[src/rtl/mem_arbiter_pkg.sv]
// Shared types and constants for the Dijkstra engine memory arbiter.
`ifndef DEFAULT_MADDR_WIDTH
`define DEFAULT_MADDR_WIDTH 16
`endif
`ifndef DEFAULT_MDATA_WIDTH
`define DEFAULT_MDATA_WIDTH 32
`endif

package dijkstra_pkg;

    typedef enum logic [1:0] {
        IDLE   = 2'd0,
        ACCESS = 2'd1,
        RESP   = 2'd2
    } arb_state_t;

    // Requester indices: edge-cache line fills and distance/prev writeback.
    localparam logic PORT_EDGE = 1'b0;
    localparam logic PORT_WB   = 1'b1;

endpackage

[src/rtl/mem_arbiter_if.sv]
// Requester and memory-side handshake bundle around the memory arbiter.
interface mem_arbiter_if #(
    parameter int MADDR_WIDTH = `DEFAULT_MADDR_WIDTH,
    parameter int MDATA_WIDTH = `DEFAULT_MDATA_WIDTH
);
    logic                   p0_req;
    logic                   p0_write;
    logic [MADDR_WIDTH-1:0] p0_addr;
    logic [MDATA_WIDTH-1:0] p0_wdata;
    logic                   p0_done;
    logic [MDATA_WIDTH-1:0] p0_rdata;

    logic                   p1_req;
    logic                   p1_write;
    logic [MADDR_WIDTH-1:0] p1_addr;
    logic [MDATA_WIDTH-1:0] p1_wdata;
    logic                   p1_done;
    logic [MDATA_WIDTH-1:0] p1_rdata;

    logic                   mem_read_enable;
    logic                   mem_write_enable;
    logic [MADDR_WIDTH-1:0] mem_addr;
    logic [MDATA_WIDTH-1:0] mem_write_data;
    logic                   mem_read_ready;
    logic                   mem_write_ready;
    logic [MDATA_WIDTH-1:0] mem_read_data;

    // Arbiter side: serves both requesters and drives the memory port.
    modport master (
        input  p0_req, p0_write, p0_addr, p0_wdata,
        output p0_done, p0_rdata,
        input  p1_req, p1_write, p1_addr, p1_wdata,
        output p1_done, p1_rdata,
        output mem_read_enable, mem_write_enable, mem_addr, mem_write_data,
        input  mem_read_ready, mem_write_ready, mem_read_data
    );

    // Environment side: requesters and the memory itself.
    modport slave (
        output p0_req, p0_write, p0_addr, p0_wdata,
        input  p0_done, p0_rdata,
        output p1_req, p1_write, p1_addr, p1_wdata,
        input  p1_done, p1_rdata,
        input  mem_read_enable, mem_write_enable, mem_addr, mem_write_data,
        output mem_read_ready, mem_write_ready, mem_read_data
    );
endinterface

[src/rtl/mem_arbiter_rr_arbiter2.sv]
// Two-way round-robin grant with a last-grant pointer.
// The pointer resets to the writeback port so the edge port wins the first collision.
module rr_arbiter2
    import dijkstra_pkg::*;
(
    input  logic       clock,
    input  logic       reset,
    input  logic [1:0] req,
    input  logic       grant_strobe,
    output logic       grant_valid,
    output logic       grant_idx
);
    logic last_q;
    logic last_d;

    // Grant decode: a lone requester wins, a collision goes to the port not served last.
    always_comb begin
        grant_valid = |req;
        grant_idx   = PORT_EDGE;
        case (req)
            2'b01:   grant_idx = PORT_EDGE;
            2'b10:   grant_idx = PORT_WB;
            2'b11:   grant_idx = ~last_q;
            default: grant_idx = PORT_EDGE;
        endcase
    end

    // Pointer follows every grant that is actually taken.
    always_comb begin
        last_d = last_q;
        if (grant_strobe) begin
            last_d = grant_idx;
        end
    end

    // Last-grant pointer register.
    always_ff @(posedge clock or posedge reset) begin
        if (reset) begin
            last_q <= PORT_WB;
        end else begin
            last_q <= last_d;
        end
    end
endmodule

[src/rtl/mem_arbiter.sv]
// Shares the single external memory port between the edge cache (port 0)
// and result writeback (port 1), one transaction at a time.
module mem_arbiter
    import dijkstra_pkg::*;
#(
    parameter int MADDR_WIDTH = `DEFAULT_MADDR_WIDTH,
    parameter int MDATA_WIDTH = `DEFAULT_MDATA_WIDTH
) (
    input  logic          clock,
    input  logic          reset,
    mem_arbiter_if.master bus,
    output logic          busy
);
    arb_state_t             state_q, state_d;
    logic                   gnt_q, gnt_d;
    logic                   wr_q, wr_d;
    logic [MADDR_WIDTH-1:0] addr_q, addr_d;
    logic [MDATA_WIDTH-1:0] wdata_q, wdata_d;
    logic [MDATA_WIDTH-1:0] rdata0_q, rdata0_d;
    logic [MDATA_WIDTH-1:0] rdata1_q, rdata1_d;

    logic grant_valid;
    logic grant_idx;
    logic grant_strobe;

    // A grant is only taken from IDLE; requests elsewhere are ignored.
    assign grant_strobe = (state_q == IDLE) && grant_valid;

    rr_arbiter2 u_rr (
        .clock        (clock),
        .reset        (reset),
        .req          ({bus.p1_req, bus.p0_req}),
        .grant_strobe (grant_strobe),
        .grant_valid  (grant_valid),
        .grant_idx    (grant_idx)
    );

    // Next-state and latch logic: capture the granted request, wait for the matching ready.
    always_comb begin
        state_d  = state_q;
        gnt_d    = gnt_q;
        wr_d     = wr_q;
        addr_d   = addr_q;
        wdata_d  = wdata_q;
        rdata0_d = rdata0_q;
        rdata1_d = rdata1_q;
        case (state_q)
            IDLE: begin
                if (grant_valid) begin
                    gnt_d   = grant_idx;
                    wr_d    = grant_idx ? bus.p1_write : bus.p0_write;
                    addr_d  = grant_idx ? bus.p1_addr  : bus.p0_addr;
                    wdata_d = grant_idx ? bus.p1_wdata : bus.p0_wdata;
                    state_d = ACCESS;
                end
            end
            ACCESS: begin
                if (!wr_q && bus.mem_read_ready) begin
                    if (gnt_q == PORT_EDGE) begin
                        rdata0_d = bus.mem_read_data;
                    end else begin
                        rdata1_d = bus.mem_read_data;
                    end
                    state_d = RESP;
                end else if (wr_q && bus.mem_write_ready) begin
                    state_d = RESP;
                end
            end
            RESP: begin
                state_d = IDLE;
            end
            default: begin
                state_d = IDLE;
            end
        endcase
    end

    // State and latched-transaction registers; reset aborts any access in flight.
    always_ff @(posedge clock or posedge reset) begin
        if (reset) begin
            state_q  <= IDLE;
            gnt_q    <= PORT_EDGE;
            wr_q     <= 1'b0;
            addr_q   <= '0;
            wdata_q  <= '0;
            rdata0_q <= '0;
            rdata1_q <= '0;
        end else begin
            state_q  <= state_d;
            gnt_q    <= gnt_d;
            wr_q     <= wr_d;
            addr_q   <= addr_d;
            wdata_q  <= wdata_d;
            rdata0_q <= rdata0_d;
            rdata1_q <= rdata1_d;
        end
    end

    // Outputs decoded purely from registered state.
    always_comb begin
        bus.mem_read_enable  = (state_q == ACCESS) && !wr_q;
        bus.mem_write_enable = (state_q == ACCESS) && wr_q;
        bus.mem_addr         = addr_q;
        bus.mem_write_data   = wdata_q;
        bus.p0_done          = (state_q == RESP) && (gnt_q == PORT_EDGE);
        bus.p1_done          = (state_q == RESP) && (gnt_q == PORT_WB);
        bus.p0_rdata         = rdata0_q;
        bus.p1_rdata         = rdata1_q;
        busy                 = (state_q != IDLE);
    end
endmodule

[src/flat_wrapper.sv]
// flat-port wrapper written by rule: the top's interface ports become plain ports
module mem_arbiter_flat import dijkstra_pkg::*;
#(
    parameter int MADDR_WIDTH = `DEFAULT_MADDR_WIDTH,
    parameter int MDATA_WIDTH = `DEFAULT_MDATA_WIDTH
)
  (clock, reset, busy, bus_p0_req, bus_p0_write, bus_p0_addr, bus_p0_wdata, bus_p0_done, bus_p0_rdata, bus_p1_req, bus_p1_write, bus_p1_addr, bus_p1_wdata, bus_p1_done, bus_p1_rdata, bus_mem_read_enable, bus_mem_write_enable, bus_mem_addr, bus_mem_write_data, bus_mem_read_ready, bus_mem_write_ready, bus_mem_read_data);
  mem_arbiter_if #(.MADDR_WIDTH(MADDR_WIDTH), .MDATA_WIDTH(MDATA_WIDTH)) bus_i ();
  input  logic clock;
  input  logic reset;
  output logic busy;
  input wire logic [$bits(bus_i.p0_req)-1:0] bus_p0_req;
  input wire logic [$bits(bus_i.p0_write)-1:0] bus_p0_write;
  input wire logic [$bits(bus_i.p0_addr)-1:0] bus_p0_addr;
  input wire logic [$bits(bus_i.p0_wdata)-1:0] bus_p0_wdata;
  output wire logic [$bits(bus_i.p0_done)-1:0] bus_p0_done;
  output wire logic [$bits(bus_i.p0_rdata)-1:0] bus_p0_rdata;
  input wire logic [$bits(bus_i.p1_req)-1:0] bus_p1_req;
  input wire logic [$bits(bus_i.p1_write)-1:0] bus_p1_write;
  input wire logic [$bits(bus_i.p1_addr)-1:0] bus_p1_addr;
  input wire logic [$bits(bus_i.p1_wdata)-1:0] bus_p1_wdata;
  output wire logic [$bits(bus_i.p1_done)-1:0] bus_p1_done;
  output wire logic [$bits(bus_i.p1_rdata)-1:0] bus_p1_rdata;
  output wire logic [$bits(bus_i.mem_read_enable)-1:0] bus_mem_read_enable;
  output wire logic [$bits(bus_i.mem_write_enable)-1:0] bus_mem_write_enable;
  output wire logic [$bits(bus_i.mem_addr)-1:0] bus_mem_addr;
  output wire logic [$bits(bus_i.mem_write_data)-1:0] bus_mem_write_data;
  input wire logic [$bits(bus_i.mem_read_ready)-1:0] bus_mem_read_ready;
  input wire logic [$bits(bus_i.mem_write_ready)-1:0] bus_mem_write_ready;
  input wire logic [$bits(bus_i.mem_read_data)-1:0] bus_mem_read_data;
  assign bus_i.p0_req = bus_p0_req;
  assign bus_i.p0_write = bus_p0_write;
  assign bus_i.p0_addr = bus_p0_addr;
  assign bus_i.p0_wdata = bus_p0_wdata;
  assign bus_p0_done = bus_i.p0_done;
  assign bus_p0_rdata = bus_i.p0_rdata;
  assign bus_i.p1_req = bus_p1_req;
  assign bus_i.p1_write = bus_p1_write;
  assign bus_i.p1_addr = bus_p1_addr;
  assign bus_i.p1_wdata = bus_p1_wdata;
  assign bus_p1_done = bus_i.p1_done;
  assign bus_p1_rdata = bus_i.p1_rdata;
  assign bus_mem_read_enable = bus_i.mem_read_enable;
  assign bus_mem_write_enable = bus_i.mem_write_enable;
  assign bus_mem_addr = bus_i.mem_addr;
  assign bus_mem_write_data = bus_i.mem_write_data;
  assign bus_i.mem_read_ready = bus_mem_read_ready;
  assign bus_i.mem_write_ready = bus_mem_write_ready;
  assign bus_i.mem_read_data = bus_mem_read_data;
  mem_arbiter #(.MADDR_WIDTH(MADDR_WIDTH), .MDATA_WIDTH(MDATA_WIDTH)) u_core (.clock(clock), .reset(reset), .bus(bus_i), .busy(busy));
endmodule
[config.mk]
export PLATFORM = ihp-sg13g2
export DESIGN_NAME = mem_arbiter_flat
export DESIGN_NICKNAME = d
export VERILOG_FILES = /design/src/rtl/mem_arbiter_pkg.sv /design/src/rtl/mem_arbiter_if.sv /design/src/rtl/mem_arbiter_rr_arbiter2.sv /design/src/rtl/mem_arbiter.sv /design/src/flat_wrapper.sv
export SDC_FILE = /design/constraint.sdc
export NUM_CORES = 1
export LEC_CHECK = 0
export ABC_AREA = 0
export BUFFER_PORTS_ARGS = -buffer_cell sg13g2_buf_2
export CORE_MARGIN = 20
export CORE_UTILIZATION = 44
export DETAILED_ROUTE_END_ITERATION = 10
export GPL_TIMING_DRIVEN = 0
export PLACE_DENSITY = 0.79
export RECOVER_POWER = 25
export SETUP_SLACK_MARGIN = 0.2
export SLEW_MARGIN = 20
export SYNTH_ARGS = -nofsm -noshare
export SYNTH_HDL_FRONTEND = slang
export SYNTH_SLANG_ARGS = --single-unit
[constraint.sdc]
create_clock -name clock -period 2.7 [get_ports clock]
set_input_delay 0.405 -clock clock [delete_from_list [all_inputs] [get_ports clock]]
set_output_delay 0.405 -clock clock [all_outputs]
set_load 0.1 [all_outputs]
[ihp-sg13g2_excerpts/config.mk]
# Some lines of ihp-sg13g2/config.mk
# The design's config.mk overrides what is set with ?=.
export DONT_USE_CELLS += \
sg13g2_lgcp_1 \
sg13g2_sighold \
sg13g2_slgcp_1 \
sg13g2_dfrbp_2
export IO_PLACER_V ?= Metal2
export IO_PLACER_H ?= Metal3
export MIN_ROUTING_LAYER    ?= Metal2
export MAX_ROUTING_LAYER    ?= Metal5
[ihp-sg13g2_excerpts/tech.lef]
# Some lines of ihp-sg13g2/lef/sg13g2_tech.lef
LAYER Metal2
  TYPE ROUTING ;
  DIRECTION VERTICAL ;
  PITCH 0.48 ;
  WIDTH 0.20 ;
END Metal2
LAYER Metal3
  TYPE ROUTING ;
  DIRECTION HORIZONTAL ;
  PITCH 0.42 ;
  WIDTH 0.20 ;
END Metal3
LAYER Metal4
  TYPE ROUTING ;
  DIRECTION VERTICAL ;
  PITCH 0.48 ;
  WIDTH 0.20 ;
END Metal4
LAYER Metal5
  TYPE ROUTING ;
  DIRECTION HORIZONTAL ;
  PITCH 0.42 ;
  WIDTH 0.20 ;
END Metal5
# Some lines of ihp-sg13g2/lef/sg13g2_stdcell.lef
SITE CoreSite
  CLASS CORE ;
  SIZE 0.48 BY 3.78 ;
END CoreSite
[ihp-sg13g2_excerpts/setRC.tcl]
# Some lines of ihp-sg13g2/setRC.tcl
# Resistance in kohm and capacitance in pF, per um of wire. Final timing uses extracted values instead.
set_layer_rc -layer Metal2 -resistance 2.53519E-03 -capacitance 1.69121E-04
set_layer_rc -layer Metal3 -resistance 1.54329E-03 -capacitance 1.82832E-04
set_layer_rc -layer Metal4 -resistance 6.31424E-04 -capacitance 1.66454E-04
set_layer_rc -layer Metal5 -resistance 6.84051E-04 -capacitance 8.57431E-05
set_wire_rc -signal -resistance 2.07259E-03 -capacitance 1.73072E-04
set_wire_rc -clock -resistance 2.48603E-03 -capacitance 1.44812E-04
[ihp-sg13g2_excerpts/cells.lib]
/* Excerpt of the cell library that the flow read, with its values unchanged. It holds, for a
   selection of cell families, the type with the most instances after synthesis of run 1. It also
   covers part of the worst setup path after synthesis of run 1. Some of that path's arcs have their
   delay table, with only the index points near the path's slews and loads. Everything else is left
   out. */
/* ihp-sg13g2/lib/sg13g2_stdcell_typ_1p20V_25C.lib */
library (sg13g2_stdcell_typ_1p20V_25C) {
  delay_model : table_lookup;
  capacitive_load_unit (1,pf);
  leakage_power_unit : "1pW";
  time_unit : "1ns";
  voltage_unit : "1V";
  nom_temperature : 25;
  nom_voltage : 1.2;
  operating_conditions (sg13g2_stdcell_typ_1p20V_25C) {
    process : 1;
    temperature : 25;
    voltage : 1.2;
  }
  lu_table_template (TIMING_DELAY_7x7ds1) {
    variable_1 : input_net_transition;
    variable_2 : total_output_net_capacitance;
  }
  cell (sg13g2_buf_2) {
    area : 9.072;
    cell_leakage_power : 181.545;
    pin (X) {
      direction : "output";
      function : "A";
      max_capacitance : 0.6;
    }
    pin (A) {
      direction : "input";
      capacitance : 0.00261926;
      rise_capacitance : 0.002663;
      fall_capacitance : 0.00257552;
    }
  }
  cell (sg13g2_dfrbpq_1) {
    area : 48.9888;
    cell_leakage_power : 510.516;
    pin (Q) {
      direction : "output";
      function : "IQ";
      max_capacitance : 0.3;
      timing () {
        related_pin : "CLK";
        timing_sense : non_unate;
        timing_type : rising_edge;
        cell_rise (TIMING_DELAY_7x7ds1) {
          index_1 ("0.0186, 0.0966, 0.174");
          index_2 ("0.001, 0.0234, 0.039");
          values ( \
            "0.156312, 0.221556, 0.264872", \
            "0.193883, 0.259702, 0.303134", \
            "0.219552, 0.28525, 0.328671" \
          );
        }
      }
    }
    pin (CLK) {
      direction : "input";
      capacitance : 0.00276968;
      rise_capacitance : 0.00296935;
      fall_capacitance : 0.00253673;
    }
    pin (D) {
      direction : "input";
      capacitance : 0.00141962;
      rise_capacitance : 0.00140953;
      fall_capacitance : 0.00142972;
    }
    pin (RESET_B) {
      direction : "input";
      capacitance : 0.00508666;
      rise_capacitance : 0.00509659;
      fall_capacitance : 0.00507838;
    }
    ff (IQ,IQN) {
      clear : "RESET_B'";
      clocked_on : "CLK";
      next_state : "D";
    }
  }
  cell (sg13g2_inv_1) {
    area : 5.4432;
    pin (Y) {
      direction : "output";
      function : "!(A)";
      max_capacitance : 0.3;
      timing () {
        related_pin : "A";
        timing_sense : negative_unate;
        timing_type : combinational;
        cell_fall (TIMING_DELAY_7x7ds1) {
          index_1 ("0.0186, 0.0966");
          index_2 ("0.001, 0.0234");
          values ( \
            "0.0198838, 0.0721482", \
            "0.0396842, 0.11785" \
          );
        }
      }
    }
    pin (A) {
      direction : "input";
      capacitance : 0.00286745;
      rise_capacitance : 0.0029192;
      fall_capacitance : 0.00281571;
    }
  }
  cell (sg13g2_mux2_1) {
    area : 18.144;
    cell_leakage_power : 246.339;
    pin (X) {
      direction : "output";
      function : "(!S*A0)+(S*A1)";
      max_capacitance : 0.3;
    }
    pin (A0) {
      direction : "input";
      capacitance : 0.00278055;
      rise_capacitance : 0.00282301;
      fall_capacitance : 0.00273808;
    }
    pin (A1) {
      direction : "input";
      capacitance : 0.00288461;
      rise_capacitance : 0.0029269;
      fall_capacitance : 0.00284232;
    }
    pin (S) {
      direction : "input";
      capacitance : 0.00505031;
      rise_capacitance : 0.00509659;
      fall_capacitance : 0.00500403;
    }
  }
  cell (sg13g2_nand4_1) {
    area : 10.8864;
    cell_leakage_power : 91.5718;
    pin (Y) {
      direction : "output";
      function : "!(A*B*C*D)";
      max_capacitance : 0.3;
    }
    pin (A) {
      direction : "input";
      capacitance : 0.00287103;
      rise_capacitance : 0.00290247;
      fall_capacitance : 0.00283958;
    }
    pin (B) {
      direction : "input";
      capacitance : 0.00301034;
      rise_capacitance : 0.00310698;
      fall_capacitance : 0.00291369;
    }
    pin (C) {
      direction : "input";
      capacitance : 0.00302907;
      rise_capacitance : 0.00313842;
      fall_capacitance : 0.00291972;
    }
    pin (D) {
      direction : "input";
      capacitance : 0.00299934;
      rise_capacitance : 0.00312127;
      fall_capacitance : 0.00287742;
    }
  }
  cell (sg13g2_nor3_1) {
    area : 9.072;
    pin (Y) {
      direction : "output";
      function : "!(A+B+C)";
      max_capacitance : 0.3;
      timing () {
        related_pin : "A";
        timing_sense : negative_unate;
        timing_type : combinational;
        cell_rise (TIMING_DELAY_7x7ds1) {
          index_1 ("0.0186, 0.0966");
          index_2 ("0.0648, 0.108, 0.18");
          values ( \
            "0.637529, 1.01487, 1.64369", \
            "0.666129, 1.04405, 1.67329" \
          );
        }
      }
    }
    pin (A) {
      direction : "input";
      capacitance : 0.00301098;
      rise_capacitance : 0.00297013;
      fall_capacitance : 0.00305182;
    }
    pin (B) {
      direction : "input";
      capacitance : 0.00302226;
      rise_capacitance : 0.00301265;
      fall_capacitance : 0.00303188;
    }
    pin (C) {
      direction : "input";
      capacitance : 0.00289876;
      rise_capacitance : 0.00297618;
      fall_capacitance : 0.00282134;
    }
  }
  cell (sg13g2_o21ai_1) {
    area : 9.072;
    cell_leakage_power : 126.64;
    pin (Y) {
      direction : "output";
      function : "!((A1+A2)*B1)";
      max_capacitance : 0.3;
    }
    pin (A1) {
      direction : "input";
      capacitance : 0.00337155;
      rise_capacitance : 0.00346418;
      fall_capacitance : 0.00327892;
    }
    pin (A2) {
      direction : "input";
      capacitance : 0.0033406;
      rise_capacitance : 0.00352754;
      fall_capacitance : 0.00315366;
    }
    pin (B1) {
      direction : "input";
      capacitance : 0.00320963;
      rise_capacitance : 0.00329962;
      fall_capacitance : 0.00311964;
    }
  }
}
# After elaboration in Yosys (flattened, before gate mapping)

Index checks and enable logic that the tools add are counted.

Register bits: 117
Input bits: 136
Output and inout port bits: 117
Word-level logic and storage cells: 39

Equality and inequality tests: 6
Mux-type cells: 8
Bitwise operators: 2
Reductions and logical operators: 15

Operator list:

| kind               | count |
|---|---|
| $mux 32            | 1 |
| $mux 16            | 1 |
| $logic_and 1x1->1  | 7 |
| $eq 2x2->1 const B | 3 |
| $mux 2             | 3 |
| $reduce_and 3->1   | 2 |
| $pmux 2 s2         | 1 |
| $reduce_and 2->1   | 2 |
| $ne 3x1->1 const B | 1 |
| $eq 2x1->1 const B | 1 |
| $logic_not 2->1    | 1 |
| $ne 2x1->1 const B | 1 |
| $not 1->1          | 2 |
| $pmux 1 s2         | 1 |
| $reduce_bool 2->1  | 1 |
| $reduce_or 2->1    | 1 |
| $logic_not 1->1    | 1 |
| $mux 1             | 1 |

# Depth between registers and ports, before layout

Gate-level depths: netlist of run 1.

Depth in word-level cells: 4
Mapped depth: 6
Mapped depth without buffers: 4

# Hierarchy

A second synthesis of run 1 with hierarchy kept.

Cell total of the unflattened synthesis: 328
Area, all modules: 9248.0 µm²

Modules (own cells, without submodules):

| module      | instances | cells an instance | area an instance (µm²) | seq. area each (µm²) |
|---|---|---|---|---|
| mem_arbiter | 1         | 320               | 9140.9                 | 5682.7 |
| rr_arbiter2 | 1         | 8                 | 107.0                  | 49.0 |

# Least setup slack after synthesis of run 1

OpenSTA, ideal clock, no wires.

Path type: reg-to-output
Start: register u_core.state_q[1]
End: output port bus_p0_done
Arrival time: 1.211 ns
Required time: 2.295 ns
Setup slack: 1.084 ns
Cell stages (with the launch flop): 3
Buffers on the path: 0
Cell sequence: dfrbpq_1 -> inv_1 -> nor3_1

Word-level cells in the longest chain between the ends: 2

RTL lines:

| item                     | line               | source |
|---|---|---|
| start: declaration       | mem_arbiter.sv:14  | `arb_state_t state_q, state_d;` |
| start signal: assignment | mem_arbiter.sv:89  | `state_q <= state_d;` |
| $eq 2x2->1               | mem_arbiter.sv:105 | `bus.p0_done = (state_q == RESP) && (gnt_q == PORT_EDGE);` |
| $logic_and 1x1->1        | mem_arbiter.sv:105 |  |
| end: declaration         | flat_wrapper.sv:16 | `output wire logic [$bits(bus_i.p0_done)-1:0] bus_p0_done;` |

Every way passes these cells.

# Worst setup path in the final report of run 1

Start: register u_core.state_q[0]
End: output port busy

Word-level cells in the longest chain between the ends: 1

RTL lines:

| item              | line               | source |
|---|---|---|
| $reduce_bool 2->1 | mem_arbiter.sv:109 | `busy = (state_q != IDLE);` |
| end: declaration  | flat_wrapper.sv:11 | `output logic busy;` |

Every way passes these cells.

# Use of the excerpt's cells after synthesis of run 1

Instances and area:

| library cell                  | count | area (µm²) |
|---|---|---|
| dfrbpq_1                      | 117   | 5731.7 |
| nand4_1                       | 98    | 1066.9 |
| mux2_1                        | 64    | 1161.2 |
| o21ai_1                       | 51    | 462.7 |
| buf_2                         | 33    | 299.4 |
| inv_1                         | 3     | 16.3 |
| nor3_1                        | 2     | 18.1 |
| types not in the excerpt (17) | 93    | 1014.2 |
| total                         | 461   | 9770.5 |

# Slew, load and delay along the worst setup path after synthesis of run 1

OpenSTA, ideal clock, no wires.

Path type: reg-to-output
Clock arrival at the launching flip-flop: 0.0000 ns

Arcs:

| library cell | timing arc | transitions  | slew at the input (ns) | fanout | load capacitance (pF) | cell delay (ns) |
|---|---|---|---|---|---|---|
| dfrbpq_1     | CLK to Q   | rise to rise | 0.0000                 | 4      | 0.0174                | 0.1952 |
| inv_1        | A to Y     | rise to fall | 0.0803                 | 3      | 0.0090                | 0.0614 |
| nor3_1       | A to Y     | fall to rise | 0.0447                 | 1      | 0.1000                | 0.9547 |

Arrival time: 1.2113 ns
Required time: 2.2950 ns
Setup slack: 1.0837 ns

==> results of run 1 <==
[metrics by stage]
stage / hold WS [ns] / power, uW
3_3_place_gp: 0.298 / 8790
4_1_cts: 0.218 / 11500
2_1_floorplan: 0.275 / 7760
3_5_place_dp: 0.309 / 9010
6_report: 0.233 / 11500
5_1_grt: 0.214 / 11900
[area by class of cell]
type | count | share of cell area (%)
Buffer | 55 | 4.58
Clock buffer | 49 | 10.7
Clock inverter | 11 | 0.426
Inverter | 4 | 0.168
Multi-Input combinational cell | 285 | 23.8
Sequential cell | 117 | 40.8
Timing Repair Buffer | 317 | 19.6
[logic make-up after synthesis]
family / count (synthesis) / synth area share (%)
muxes: 64 / 11.9
AOI/OAI and AO/OA: 52 / 4.83
DFF: 117 / 58.7
and+or+nand+nor: 169 / 17.5
buffers and inverters: 59 / 7.09
[synthesized netlist by cell type (all sizes together)]
master / n
mux2: 64
nand3: 52
or2: 1
nand3b: 1
nand2: 5
nand4: 98
inv: 4
and3: 1
o21ai: 51
nor2b: 3
nor2: 4
buf: 55
and2: 1
a21oi: 1
dfrbpq: 117
nor3: 2
nand2b: 1
[routing by layer]
layer / part of all wire (%) / GRT usage (%) / up-vias
Metal4: 5.5 / 0.485 / 11
Metal1: - / - / 2588
Metal2: 50 / 27.6 / 2589
Metal5: 0.18 / 0 / -
Metal3: 44 / 17.3 / 283
[sequential cells by signal (all words and copies together) (netlist names)]
register                   count
u_core.gnt_q                   1
u_core.bus.p1_rdata           32
u_core.state_q                 2
u_core.wr_q                    1
u_core.bus.mem_addr           16
u_core.bus.mem_write_data     32
u_core.bus.p0_rdata           32
u_core.u_rr.last_q             1
[worst reg2reg max path, stage delays in order, from the launching register on]
cell and delay (ns):
dfrbpq_1 0.18, buf_8 0.08, nor2_2 0.06, dlygate4sd2_1 0.22, buf_1 0.20, buf_2 0.15, buf_1 0.19, nand4_1 0.18
nand3_1 0.08
[how the worst min path moves through the flow]
stage,slack [ns],to,depth (start not counted)
2_1_floorplan,0.28,u_core.state_q[0]$_DFFE_PP0P_,1
3_3_place_gp,0.30,u_core.state_q[0]$_DFFE_PP0P_,1
3_5_place_dp,0.31,u_core.bus.p0_rdata[0]$_DFFE_PP0P_,1
4_1_cts,0.22,u_core.bus.mem_write_data[20]$_DFFE_PP0P_,3
5_1_grt,0.21,u_core.bus.mem_write_data[2]$_DFFE_PP0P_,3
6_report,0.23,u_core.bus.mem_write_data[20]$_DFFE_PP0P_,3
[where the power goes]
| part | switching, uW | internal, uW |
|---|---|---|
| Sequential | 320 | 3530 |
| Clock | 708 | 1760 |
| Combinational | 3960 | 1220 |
==> flow_summary.toml, run 1 <==
[yosys]
syn_area_um2 = 9770
ys.warnings.count = 1
synth_top_area_share_pct = 58.7
syn_inst = 461
yosysSeqAreaShare_pct = 58.7
synth-seq-cells = 117
yosys.area.top_type = "dfrbpq_1"
synth.distinct_cells = 24
syn_nets = 597
syn_area_per_cell_um2 = 21.2
yosys-top-cells-area = "dfrbpq_1 (59%), mux2_1 (12%), nand4_1 (11%)"

[global_route]
grt_overflow = 0
grt_pass1_wl_um = 44400
grt_pass1_vias = 5672
grt_max_degree = 17
grt_usage_pct = 11.0
antenna_found_initial = 0

[cts]
ctsResizeCount = 0
cts_buffer_depth = 3
cts_setup_buffers = 0
htreeDepth = 5
cts-buffers-inserted = 49
hold_buffers = 0
cts-root-buf = "buf_8"
insertion_delay_ns = 0.36
cts_sinks = 117
clkSlewWorstSetupHoldPaths_ns = 0.02
cts_tree = "done"

[critical_path]
endpoint_kind = "primary output"
required_ns = 2.30
startpoint_type = "register"
cp_max_fo = 8
cp_data_arrival_time_ns = 1.29
critPathMaxStageDelay_ns = 0.27
crit_start = "u_core.state_q[0]$_DFFE_PP0P_"
critPathBufInv = 5
r2r_slack_ns = 1.25
reg2reg_depth = 8
critical_path_class = "register to primary output"
r2r-end = "u_core.bus.mem_write_data[4]$_DFFE_PP0P_"
crit_end = "busy"
crit_slowest_cell = "buf_2"
path_delay_family = "buffers and inverters"
cpMostUsedCell = "buf_2"
reg2reg_from = "u_core.state_q[0]$_DFFE_PP0P_"
cp.depth = 6
crit_chain = "buf_8, nor2_2, inv_2, buf_2, buf_1, buf_2"

[hold_path]
min-delay-start = "bus_p1_wdata[20]"
hold_class = "input port to register"

[drt]
wire_per_inst_um = 36.0
drc = 0
metal2_length_um = 15100
drtPass1Iterations = 5
drt_iter0_drc = 531
wl_metal4_um = 1670
wirelength_um = 30200
num_vias = 5471
postRouteAntennaNets = 0
metal3_length_um = 13400
routed_via_density = 6.53

[die]
die_area_um2 = 35700
rows = 38
tapCellCount = 0
die_h_um = 189
coreArea_um2 = 21400
io_pins = 253
initial_core_util_pct = 45.7
die_width_um = 189

[sta]
fin_worst_skew_ns = 0.00818
rsz0062_at_grt = "false"
tns_ns = 0
drv_fanout = 1
fin_crit_sh_pct = 62.9
finalSetupViolCount = 0
hold_viol = 0
slew_viol_final = 0
setup_ws_ns = 1.00
tightestPinTransition_ns = 0.303
slew_headroom_pct = 87.9
min_period_ns = 1.70
fmax_ghz = 0.589

[outcome]
outcome = "complete, but fails checks"
violations = "max-fanout violations"

[cells_and_area]
nNetsFinal = 965
register_area_um2 = 5730
final_area_um2 = 14100
layout_commonest_cell = "buf_2"
n_antenna_cell = 0
finish.utilization_pct = 65.8
fill_cells = 983
drive_gt1_share_pct = 40.7
final_cell_mix = "buf_2 (282), dfrbpq_1 (117), nand4_1 (98)"
multi_input_area_um2 = 3340
syn_to_final_growth_pct = 43.9
finalNonFillerCells = 838

[placement]
placed_cell_area_um2 = 12500
placed_cells = 778
dp_hpwl_um = 23800
portBuffers = 250
dpl_worst_slack_ns = 1.22
place_congestion = 0.637

[flow_run]
drv_cap = 0

[pwr]
powerDensity_nw_per_um2 = 818
leakage_uw = 0.589
vdd_ir_drop_max_v = 0.0124
Power figures use the tool's default switching activity.
==> run 2, diff against run 1 <==
- CORE_UTILIZATION: 44 -> 49
- PLACE_DENSITY: 0.79 -> 0.83
- clock period: 2.7 -> 1.61 ns (I/O delays scaled with it)
==> run 2 against run 1 <==
- the run still ends with max-fanout violations unresolved
- non-clock buffer count down 1
- power up 68%
- clock power is 68% higher
- critical endpoint is now u_core.bus.p0_rdata[19]$_DFFE_PP0P_
- largest cell class unchanged
==> flow_summary.toml, run 2 (synthesis gave the netlist of run 1 again) <==
[outcome]
outcome = "complete, but fails checks"
violations = "max-fanout violations"

[placement]
portBuffers = 250
placed_cell_area_um2 = 12500
dpl_worst_slack_ns = 0.222
place_congestion = 0.632
placed_cells = 777
dp_hpwl_um = 23400

[cells_and_area]
syn_to_final_growth_pct = 44.1
final_cell_mix = "buf_2 (283), dfrbpq_1 (117), nand4_1 (98)"
finalNonFillerCells = 837
fill_cells = 787
n_antenna_cell = 0
layout_commonest_cell = "buf_2"
nNetsFinal = 964
drive_gt1_share_pct = 41.2
final_area_um2 = 14100

[die]
io_pins = 253
rows = 36
coreArea_um2 = 19100
die_h_um = 181
die_width_um = 181
die_area_um2 = 32800
tapCellCount = 0
initial_core_util_pct = 51.1

[cts]
cts_setup_buffers = 0
hold_buffers = 0
cts_sinks = 117
htreeDepth = 5
insertion_delay_ns = 0.37
cts_buffer_depth = 3
cts_tree = "done"
clkSlewWorstSetupHoldPaths_ns = 0.02
cts-buffers-inserted = 49
cts-root-buf = "buf_8"

[pwr]
seqPwrFrac_pct = 33.4
clkPwrFrac_pct = 21.4
p_int_uw = 11000
p_sw_uw = 8360
powerDensity_nw_per_um2 = 1370
combPwrFrac_pct = 45.2
vdd_ir_drop_max_v = 0.0143
leakage_uw = 0.453
p_sw_share_pct = 43.3

[sta]
fin_crit_sh_pct = 88.6
drv_fanout = 1
fmax_ghz = 0.701
fin_hold_ws_ns = 0.0702
rsz0062_at_grt = "true"
slew_viol_final = 0
fin_worst_skew_ns = 0.0187
tns_ns = 0
slew_headroom_pct = 87.9
min_period_ns = 1.43
setup_ws_ns = 0.184
finalSetupViolCount = 0
hold_viol = 0
tightestPinTransition_ns = 0.303

[critical_path]
critical_path_class = "register to register"
required_ns = 1.85
cp_data_arrival_time_ns = 1.67
endpoint_kind = "register"
reg2reg_from = "u_core.wr_q$_DFFE_PP0P_"
crit_start = "u_core.wr_q$_DFFE_PP0P_"
startpoint_type = "register"
cp_max_fo = 8

[hold_path]
hold_class = "input port to register"
min-delay-start = "bus_p1_addr[13]"

[drt]
drt_iter0_drc = 375
wire_per_inst_um = 35.9
drc = 0
num_vias = 5398
postRouteAntennaNets = 0
wirelength_um = 30000
routed_via_density = 6.45
drtPass1Iterations = 4

[global_route]
antenna_found_initial = 0
grt_pass1_wl_um = 44600
grt_usage_pct = 12.1
grt_max_degree = 17
grt_pass1_vias = 5621
grt_overflow = 0

[flow_run]
drv_cap = 0
[run 2: timing repair]
| item | 4_1_cts | 5_1_grt |
|---|---|---|
| pin swaps | 0 | 0 |
| endpoints found under the setup margin | 1 | 3 |
| gates resized for setup | 3 | 2 |
[run 2: critical path, cell delays in order, from the launching register on]
cell	delay [ns]
dfrbpq_1	0.21
nor2b_1	0.16
and3_1	0.16
buf_1	0.19
buf_8	0.13
buf_1	0.23
mux2_1	0.23
[run 2: area by class of cell]
cell class | count | area (um^2) | area share, %
clock inverters | 11 | 59.9 | 0.425
flip-flops and latches | 117 | 5730 | 40.7
plain buffers | 55 | 646 | 4.59
clock buffers | 49 | 1500 | 10.7
repair buffers | 316 | 2760 | 19.6
inverters | 4 | 32.7 | 0.232
multi-input cells | 285 | 3340 | 23.7
[run 2: through the flow]
step | util (%) | power [uW]
final | 73.6 | 19300
after global routing | 73.6 | 19900
after CTS | 73.7 | 19300
after detailed placement | 65.4 | 15100
after global placement | 62.9 | 14700
after floorplan | - | 13000
[run 2: metal layers]
metal   part of all wire [%]  track usage (%)  vias to the layer above  wire [um]
Metal5                  0.11                0                        -         32
Metal3                    45             19.0                      250      13600
Metal4                   4.7            0.518                        4       1420
Metal2                    50             30.3                     2561      14900
Metal1                     -                -                     2583          -
[run 2: power by group through the flow]
| stage | registers [uW] | clock network, uW | logic [uW] |
|---|---|---|---|
| after floorplan | 10900 | 0 | 2100 |
| after global placement | 6370 | 0 | 8360 |
| after detailed placement | 6440 | 0 | 8640 |
| after CTS | 6450 | 4150 | 8720 |
| after global routing | 6540 | 4290 | 9050 |
| final | 6450 | 4140 | 8720 |
[run 2: final timing paths]
check	to	slack, ns	cells after the start
setup / recovery	u_core.bus.p0_rdata[19]$_DFFE_PP0P_	0.18	6
min in group asynchronous	u_core.bus.mem_write_data[31]$_DFFE_PP0P_	0.41	4
hold reg to reg	u_core.state_q[0]$_DFFE_PP0P_	0.31	1
setup reg to reg	u_core.bus.p0_rdata[19]$_DFFE_PP0P_	0.18	6
hold / removal	u_core.bus.mem_addr[13]$_DFFE_PP0P_	0.07	3
max in group asynchronous	u_core.bus.mem_write_data[15]$_DFFE_PP0P_	0.60	6
==> run 3, diff against run 2 <==
- MAX_ROUTING_LAYER: unset -> Metal4
==> run 3 against run 2 <==
- the flow still finishes with violations (max-fanout violations)
- sequential share of layout area did not move
- sequential power about the same
- clock skew decreased by 0.0011 ns
- register-to-register slack about the same
- core utilization stayed put
- hold slack worse by 0.00055 ns
- cell area did not move
- power about the same
- clock power about the same
- flip-flop and latch count is the same
- via count increased by 0.22%
- critical path type unchanged
- highest routed layer is now Metal4
==> flow_summary.toml, run 3 (synthesis gave the netlist of run 1 again) <==
[cts]
hold_buffers = 0
insertion_delay_ns = 0.37
cts_tree = "done"
clkSlewWorstSetupHoldPaths_ns = 0.02
cts_buffer_depth = 3
cts-buffers-inserted = 49
cts_sinks = 117
cts_setup_buffers = 0
htreeDepth = 5
cts-root-buf = "buf_8"

[critical_path]
cpMostUsedCell = "buf_1"
reg2reg_from = "u_core.wr_q$_DFFE_PP0P_"
reg2reg_depth = 6
cp_max_fo = 8
crit_start = "u_core.wr_q$_DFFE_PP0P_"
startpoint_type = "register"
critical_path_class = "register to register"
crit_end = "u_core.bus.p0_rdata[19]$_DFFE_PP0P_"
critPathMaxStageDelay_ns = 0.23
cp_data_arrival_time_ns = 1.66
r2r_slack_ns = 0.19
crit_slowest_cell = "buf_1"
r2r-end = "u_core.bus.p0_rdata[19]$_DFFE_PP0P_"
endpoint_kind = "register"
required_ns = 1.85
crit_chain = "nor2b_1, and3_1, buf_1, buf_8, buf_1, mux2_1"

[cells_and_area]
finish.utilization_pct = 73.6
final_cell_mix = "buf_2 (283), dfrbpq_1 (117), nand4_1 (98)"
drive_gt1_share_pct = 41.2
syn_to_final_growth_pct = 44.1
layout_commonest_cell = "buf_2"
n_antenna_cell = 0
nNetsFinal = 964

[sta]
fin_crit_sh_pct = 88.0
hold_viol = 0
fin_worst_skew_ns = 0.0176
rsz0062_at_grt = "true"
tightestPinTransition_ns = 0.301
slew_viol_final = 0
min_period_ns = 1.42
setup_ws_ns = 0.193
drv_fanout = 1
fmax_ghz = 0.706
tns_ns = 0
finalSetupViolCount = 0
slew_headroom_pct = 88.0

[hold_path]
hold_class = "input port to register"

[die]
die_area_um2 = 32800
tapCellCount = 0
rows = 36
io_pins = 253
die_h_um = 181
initial_core_util_pct = 51.1
die_width_um = 181
coreArea_um2 = 19100

[drt]
drtPass1Iterations = 4
wirelength_um = 30100
postRouteAntennaNets = 0
num_vias = 5410
drc = 0
drt_iter0_drc = 320
routed_via_density = 6.46
wire_per_inst_um = 35.9

[global_route]
grt_usage_pct = 16.8
antenna_found_initial = 0
grt_overflow = 0
grt_max_degree = 17
grt_pass1_wl_um = 44800
grt_pass1_vias = 5680

[placement]
dpl_worst_slack_ns = 0.222
dp_hpwl_um = 23400
place_congestion = 0.795
portBuffers = 250

[outcome]
outcome = "complete, but fails checks"
violations = "max-fanout violations"

[pwr]
powerDensity_nw_per_um2 = 1370
vdd_ir_drop_max_v = 0.0143
leakage_uw = 0.453
total_power_uw = 19300

[flow_run]
drv_cap = 0
==> run 3: cell type report <==
| type | instances | area (um^2) |
|---|---|---|
| timing repair buffer | 316 | 2760 |
| buffer | 55 | 646 |
| multi-input combinational | 285 | 3340 |
| clock buffer | 49 | 1500 |
| sequential | 117 | 5730 |
| fill | 787 | 5060 |
| clock inverter | 11 | 59.9 |
| inverter | 4 | 32.7 |
==> run 3: worst min path at each step <==
stage | start | to | slack [ns] | depth (start not counted)
2_1_floorplan | u_core.state_q[1]$_DFFE_PP0P_ | u_core.state_q[0]$_DFFE_PP0P_ | 0.28 | 1
3_3_place_gp | u_core.state_q[1]$_DFFE_PP0P_ | u_core.state_q[0]$_DFFE_PP0P_ | 0.29 | 1
3_5_place_dp | u_core.state_q[1]$_DFFE_PP0P_ | u_core.state_q[0]$_DFFE_PP0P_ | 0.30 | 1
4_1_cts | bus_p1_addr[4] | u_core.bus.mem_addr[4]$_DFFE_PP0P_ | 0.05 | 3
5_1_grt | bus_mem_read_data[24] | u_core.bus.p1_rdata[24]$_DFFE_PP0P_ | 0.04 | 2
6_report | bus_p1_addr[13] | u_core.bus.mem_addr[13]$_DFFE_PP0P_ | 0.07 | 3
==> run 3: per-layer routing <==
| layer | wire (um) | vias up | GRT usage, % | part of all wire [%] |
|---|---|---|---|---|
| Metal5 | 0 | - | - | 0 |
| Metal4 | 1400 | 0 | 0.518 | 4.6 |
| Metal3 | 13600 | 236 | 19.0 | 45 |
| Metal2 | 15100 | 2597 | 30.3 | 50 |
| Metal1 | - | 2577 | - | - |
==> run 3: critical path, delay by kind of cell, from the launching register on <==
kind          cells  cell delay [ns]
simple gates      2             0.31
buf+inv           3             0.54
flops             1             0.21
mux               1             0.23
==> run 3: stage by stage <==
stage          cells  cell area, um^2  hold slack (ns)
2_1_floorplan    461             9780            0.275
3_3_place_gp     711            12000            0.294
3_5_place_dp     777            12500            0.304
4_1_cts          837            14100           0.0539
5_1_grt          837            14100           0.0433
6_report         837            14100           0.0696
==> run 3: report_power, final <==
| part | switching, uW | internal [uW] |
|---|---|---|
| clock | 1180 | 2960 |
| sequential | 540 | 5920 |
| combinational | 6640 | 2080 |
| total | 8360 | 11000 |
==> run 3: timing repair <==
item	4_1_cts	5_1_grt
gates cloned	0	0
endpoints found under the setup margin	1	2
gates resized for setup	3	2
